$ cat src/rtl/register_file_mp.sv
// -----------------------------------------------------------------------------
// register_file_mp
//   Multi-ported register file: two write ports (A, B) and two asynchronous
//   read ports. After reset an INIT sweep clears one register per cycle. The
//   ports go live (ready=1) only once every register holds zero.
//
// Parameters
//   DATA_WIDTH  register width in bits
//   NUM_REGS    register count (2..256), AW = $clog2(NUM_REGS)
//   ZERO_REG0   1: register 0 always reads 0 and ignores writes
//
// Ports
//   clk              rising-edge clock
//   rst              synchronous reset, active-high
//   ready            1 when the clear sweep is done and the ports are live
//   we_a/wa_a/wd_a   write port A: enable, address, data
//   we_b/wa_b/wd_b   write port B: enable, address, data (B wins a collision)
//   ra1/rd1, ra2/rd2 read ports: address in, combinational data out
//
// Build option
//   REGFILE_BYPASS_EN  defined: a read that hits a same-cycle write returns
//                      the write data (port B first). Undefined: reads return
//                      the stored value, so a write shows up one cycle later.
// -----------------------------------------------------------------------------
module register_file_mp #(
  parameter int DATA_WIDTH = 32,
  parameter int NUM_REGS   = 32,
  parameter bit ZERO_REG0  = 1'b1,
  localparam int AW        = $clog2(NUM_REGS)
) (
  input  logic                  clk,
  input  logic                  rst,
  output logic                  ready,
  input  logic                  we_a,
  input  logic [AW-1:0]         wa_a,
  input  logic [DATA_WIDTH-1:0] wd_a,
  input  logic                  we_b,
  input  logic [AW-1:0]         wa_b,
  input  logic [DATA_WIDTH-1:0] wd_b,
  input  logic [AW-1:0]         ra1,
  input  logic [AW-1:0]         ra2,
  output logic [DATA_WIDTH-1:0] rd1,
  output logic [DATA_WIDTH-1:0] rd2
);

  typedef enum logic {
    ST_INIT,
    ST_RUN
  } state_e;

  localparam logic [AW-1:0] LAST_IDX = AW'(NUM_REGS - 1);

  state_e                  state_q, state_d;
  logic [AW-1:0]           init_cnt_q, init_cnt_d;
  logic [DATA_WIDTH-1:0]   rf_q [NUM_REGS];
  logic                    wr_a, wr_b;

  // An address is usable if it exists and is not the hardwired zero register.
  function automatic logic addr_ok(input logic [AW-1:0] addr);
    addr_ok = (int'(addr) < NUM_REGS) && !(ZERO_REG0 && (addr == '0));
  endfunction

  // ---------------------------------------------------------------------------
  // Control FSM: INIT sweeps init_cnt over every register, then RUN until rst.
  // ---------------------------------------------------------------------------
  always_comb begin
    // NOTE: every output of this block gets a default first so no path leaves
    // a variable unassigned, which would otherwise infer a latch.
    state_d    = state_q;
    init_cnt_d = init_cnt_q;
    case (state_q)
      ST_INIT: begin
        if (init_cnt_q == LAST_IDX) begin
          state_d = ST_RUN;
        end else begin
          init_cnt_d = init_cnt_q + 1'b1;
        end
      end
      ST_RUN:  state_d = ST_RUN;
      default: state_d = ST_INIT;
    endcase
  end

  // NOTE: sequential state is updated with non-blocking assignments so every
  // flop samples pre-edge values regardless of block ordering.
  always_ff @(posedge clk) begin
    if (rst) begin
      state_q    <= ST_INIT;
      init_cnt_q <= '0;
    end else begin
      state_q    <= state_d;
      init_cnt_q <= init_cnt_d;
    end
  end

  assign ready = (state_q == ST_RUN);

  // ---------------------------------------------------------------------------
  // Write path. On an address collision port A is suppressed so B's data lands.
  // ---------------------------------------------------------------------------
  assign wr_a = (state_q == ST_RUN) && we_a && addr_ok(wa_a)
                && !(we_b && (wa_b == wa_a));
  assign wr_b = (state_q == ST_RUN) && we_b && addr_ok(wa_b);

  // NOTE: the storage array has no reset branch; the INIT sweep zeroes it, so
  // it can map onto plain storage without a reset net on every bit.
  always_ff @(posedge clk) begin
    if (!rst) begin
      if (state_q == ST_INIT) begin
        rf_q[init_cnt_q] <= '0;
      end else begin
        if (wr_a) rf_q[wa_a] <= wd_a;
        if (wr_b) rf_q[wa_b] <= wd_b;
      end
    end
  end

  // ---------------------------------------------------------------------------
  // Read path: zero while INIT or for unusable addresses.
  // ---------------------------------------------------------------------------
  always_comb begin
    rd1 = '0;
    rd2 = '0;
    if (state_q == ST_RUN) begin
      if (addr_ok(ra1)) rd1 = rf_q[ra1];
      if (addr_ok(ra2)) rd2 = rf_q[ra2];
`ifdef REGFILE_BYPASS_EN
      // wr_a/wr_b already exclude invalid addresses; B is applied last so it
      // wins a double match, just as it wins the write itself.
      if (wr_a && (wa_a == ra1)) rd1 = wd_a;
      if (wr_b && (wa_b == ra1)) rd1 = wd_b;
      if (wr_a && (wa_a == ra2)) rd2 = wd_a;
      if (wr_b && (wa_b == ra2)) rd2 = wd_b;
`endif
    end
  end

endmodule
$ cat config.mk
export PLATFORM = ihp-sg13g2
export DESIGN_NAME = register_file_mp
export DESIGN_NICKNAME = d
export VERILOG_FILES = /design/src/rtl/register_file_mp.sv
export SDC_FILE = /design/constraint.sdc
export NUM_CORES = 2
export LEC_CHECK = 0
export CAP_MARGIN = 0
export CORE_UTILIZATION = 60
export CTS_BUF_LIST = sg13g2_buf_16
export CTS_CLUSTER_DIAMETER = 200
export DETAILED_ROUTE_END_ITERATION = 12
export DONT_BUFFER_PORTS = 1
export PLACE_DENSITY = 0.81
export SKIP_LAST_GASP = 1
export SLEW_MARGIN = 20
export SYNTH_ARGS = -nofsm -noshare
export SYNTH_HDL_FRONTEND = slang
export SYNTH_SLANG_ARGS = --single-unit
$ cat constraint.sdc
create_clock -name clk -period 3.75 [get_ports clk]
set_input_delay 0.375 -clock clk [delete_from_list [all_inputs] [get_ports clk]]
set_output_delay 0.375 -clock clk [all_outputs]
set_load 0.1 [all_outputs]
# Yosys cells after proc, flatten, opt, wreduce, memory -nomap -nowiden
# Memories as Yosys holds them, arrays and structs flattened.
# Cells that the tools add are included.
classes:
  bitwise: 2
  addsub: 1
  eq_ne: 2
  mux: 20
  reduce_logical: 15
op_table:
  columns: ["op", "count"]
  rows:
  - ["$mux W32", 5]
  - ["$reduce_or A32 Y1", 1]
  - ["$logic_not A5 Y1", 4]
  - ["$mux W1", 13]
  - ["$logic_and A1 B1 Y1", 6]
  - ["$add A5 B1 Y5 const B", 1]
  - ["$eq A5 B5 Y1", 1]
  - ["$eq A5 B5 Y1 const B", 1]
  - ["$mux W5", 1]
  - ["$logic_not A1 Y1", 3]
  - ["$not A1 Y1", 2]
  - ["$pmux W1 S2", 1]
  - ["$reduce_and A2 Y1", 1]
totals:
  reg_bits: 6
  ramBits: 1024
  out_inout_bits: 65
  mem_count: 1
mem_list:
  columns: ["memory", "words", "width", "rd", "rd_ports_with_merged_regs", "write_ports", "line_no", "source"]
  rows:
  - ["rf_q", 32, 32, 2, 0, 2, "55", "logic [DATA_WIDTH-1:0] rf_q [NUM_REGS];"]

# Depth between registers and ports, before layout
logic_depth:
  depth_word: 10
  ltp_mapped: 13

# Worst setup path before layout
# Ideal clock, no wire load.
synth_path:
  path_kind: "in2out"
  startpoint: "in ra1[0]"
  endpoint: "out rd1[14]"
  path_stages: 7
  path_buffers: 4
  arrival_ns: 2.277
  setup_slack_ns: 1.098
  path_cell_list: "buf_2 > buf_4 > buf_2 > buf_2 > mux4_1 > a21oi_1 > a221oi_1"
synth_between:
  elab_chain_cells: 3
  word_cells_on_any_way: 4
  classes_between: "mux: 2; reduce/logical: 1; memory: 1"
synth_lines:
  columns: ["item", "line_no", "source"]
  rows:
  - ["from (decl)", "40", "input logic [AW-1:0] ra1,"]
  - ["$mem_v2 Z32 W32 / $logic_not A5 Y1 (equally long branches)", null, null]
  - ["$mux W32 (*)", "125", "if (addr_ok(ra1)) rd1 = rf_q[ra1];"]
  - ["$mux W32 (*)", "124", "if (state_q == ST_RUN) begin"]
  - ["to (decl)", "42", "output logic [DATA_WIDTH-1:0] rd1,"]
# Every way passes the cells marked *; elsewhere a longest branch is shown, timed or not.

==> run_results.csv <==
group,metric,value,unit
route,wl,349900,µm
place,gp_congestion,0.5438,
global_route,grt_pass1_wl,489800,µm
yosys,ys_seq_area_share,41.59,%
layout,nNetsFinal,7192,
sta,hold_viol,0,
power,leakage,5.156,µW
layout,fin_util,66.39,%
route,drc_errors,0,
layout,area_growth,9.654,%
sta,rsz0062_at_grt,"no",
sta,clock_skew,0.01570,ns
die,rows,118,
yosys,syn-cell-area,121300,µm²
sta,tightestPinTransition,1.326,ns
yosys,synth-seq-cells,1030,
sta,drv_fanout,3,
place,dp.cells,6896,
route,drt_pass1_iterations,5,
critical_path,critPathCaptureType,"register",
outcome,violations,"fanout limit",
yosys,synthTopCellsByCount,"mux2_1, dfrbpq_1, a221oi_1",
sta,setup_viol,0,
outcome,status,"complete, but fails checks",
sta,setup_slack,0.7378,ns
job,drv_cap,0,
critical_path,cp.arrival,3.27,ns
die,pin_count,153,
die,die_height,484.7,µm
yosys,yosysMostFrequentCell,"mux2_1",
yosys,synthTopCellsByArea,"dfrbpq_1, mux2_1, mux4_1, a221oi_1, a21oi_1",
clocking,cts_tree,"built",
yosys,ys_types,35,
global_route,grt_overflow,0,
yosys,postSynthAreaPerCell,19.97,µm²
route,post_drt_wl_per_cell,49.26,µm
sta,holdWs,0.06504,ns
sta,slew_viol_final,0,
critical_path,critical_path_required,4.01,ns
critical_path,critPathMaxFanout,8,
clocking,clock_latency,0.42,ns
yosys,yosysTopAreaCell,"dfrbpq_1",
critical_path,cp-start-kind,"register",
place,dp_hpwl,246300,µm
sta,fin_crit,3.012,ns
route,via_per_inst,8.092,
clocking,clkTransAtPathRegs,0.03,ns
layout,final_cells,7104,
sta,fin_tns_setup,0,ns
global_route,antenna_found_initial,2,
place,place_ws,0.4458,ns
layout,num_antenna_cells,0,
clocking,cts_max_path_buffers,4,
power,ir_drop,10.75,mV
yosys,synth_flop_cell,"dfrbpq_1",
sta,finalCritPeriodShare,80.32,%
place,portBuffers,0,
min_path,hp-class,"primary input to register",
critical_path,r2r_setup_slack,0.74,ns
yosys,yosys_warnings,1,
die,well_tap_count,0,
global_route,grt_pass1_vias,54125,
clocking,cts_made_buffers,178,
critical_path,setup.worst_path.class,"register to register",
die,start_util,60.55,%
power,power.density,207.3,nW/µm²
global_route,grt_usage,18.56,%
layout,drive_above_1_share,5.082,%
clocking,clockRootBuffer,"buf_16",
clocking,htree_num_levels,5,
global_route,grt_max_degree,392,
route,vias,57484,
route,detail-route-antenna-nets,0,
die,die_w,484.7,µm
clocking,clock_sinks,1030,
route,drt-initial-drc-count,6286,
yosys,netlist_instances,6077,
yosys,netlist.area_leader.share,41.59,%
die,die_area,234900,µm²
sta,slew_headroom,47.14,%
die,design.core.area,200400,µm²
sta,fmax,332.0,MHz
layout by cell type, fill, tap and decap left out, types with 110 or more instances in the layout:
cell type	instances
buf_2	112
tiehi	1030
a22oi_1	205
inv_1	265
mux2_1	1076
buf_1	528
and2_1	110
dfrbpq_1	1030
nand2_1	401
mux4_1	404
a221oi_1	544
buf_16	180
o21ai_1	256
nor2_1	227
a21oi_1	345
flip-flops by register name, indices dropped and copies added, names as in the netlist:
name	cells
ready	1
init_cnt_q	5
rf_q	1024
worst paths after layout:
check / from / endpoint / cells past startpoint
worst min-delay path: wd_b[4] / rf_q[15][4]$_DFFE_PP_ / 2
worst min register to register: rf_q[0][18]$_DFFE_PP_ / rf_q[0][18]$_DFFE_PP_ / 1
worst max register to register: ready$_SDFF_PP0_ / rf_q[26][13]$_DFFE_PP_ / 10
worst max-delay path: ready$_SDFF_PP0_ / rf_q[26][13]$_DFFE_PP_ / 10
what timing repair did:
item	in CTS	in global routing
hold buffers	21	2
endpoints found under the setup margin	0	32
setup buffers	0	3
gates resized for setup	0	3
hold endpoints to repair	34	1
stage by stage:
| stage | power, µW | instance area [µm²] |
|---|---|---|
| 3_5_place_dp | 16930 | 124400 |
| 4_1_cts | 27310 | 132900 |
| 6_report | 27580 | 133100 |
| 3_3_place_gp | 16900 | 124400 |
| 2_1_floorplan | 16840 | 128800 |
| 5_1_grt | 28050 | 133100 |
report_power, final:
group | switching [µW] | internal [µW]
sequential | 165 | 15200
combinational | 796 | 850
clock | 3660 | 6950
logic make-up (layout without fill, tap and decap cells):
group,Yosys count,count (layout),synth area share (%)
AOI/OAI and AO/OA,1363,1363,12.97
xor gates and xnor gates,5,5,0.05982
buffers and inverters,1169,1167,9.743
DFF,1030,1030,41.59
muxes,1482,1482,28.81
other,1,1030,0.005982
and+or+nand+nor,1027,1027,6.819
final cells by class:
| type | count | area, µm² |
|---|---|---|
| Sequential cell | 1030 | 50460 |
| Clock buffer | 179 | 8119 |
| Tie cell | 1030 | 7475 |
| Multi-Input combinational cell | 3877 | 59070 |
| Clock inverter | 1 | 7.258 |
| Timing Repair Buffer | 722 | 6483 |
| Inverter | 265 | 1442 |
| Fill cell | 8757 | 67350 |
worst max-delay path, stage by stage (launching register included):
cell and delay, ns:
dfrbpq_1 0.20, buf_1 0.26, or2_1 0.19, nor3_1 0.09, buf_1 0.15, nand2_1 0.06
o21ai_1 0.22, nor2b_1 0.72, buf_1 0.44, buf_1 0.36, a221oi_1 0.15
layer usage:
layer	vias up	GRT usage, %	share of wire, %	routed length, µm
Metal5	-	0.9115	1.8	6184
Metal4	323	3.300	12	42260
Metal3	4872	29.64	44	154800
Metal2	27413	41.63	42	146700
Metal1	24876	-	-	-
Note: power is estimated with default switching activity, not from simulation.
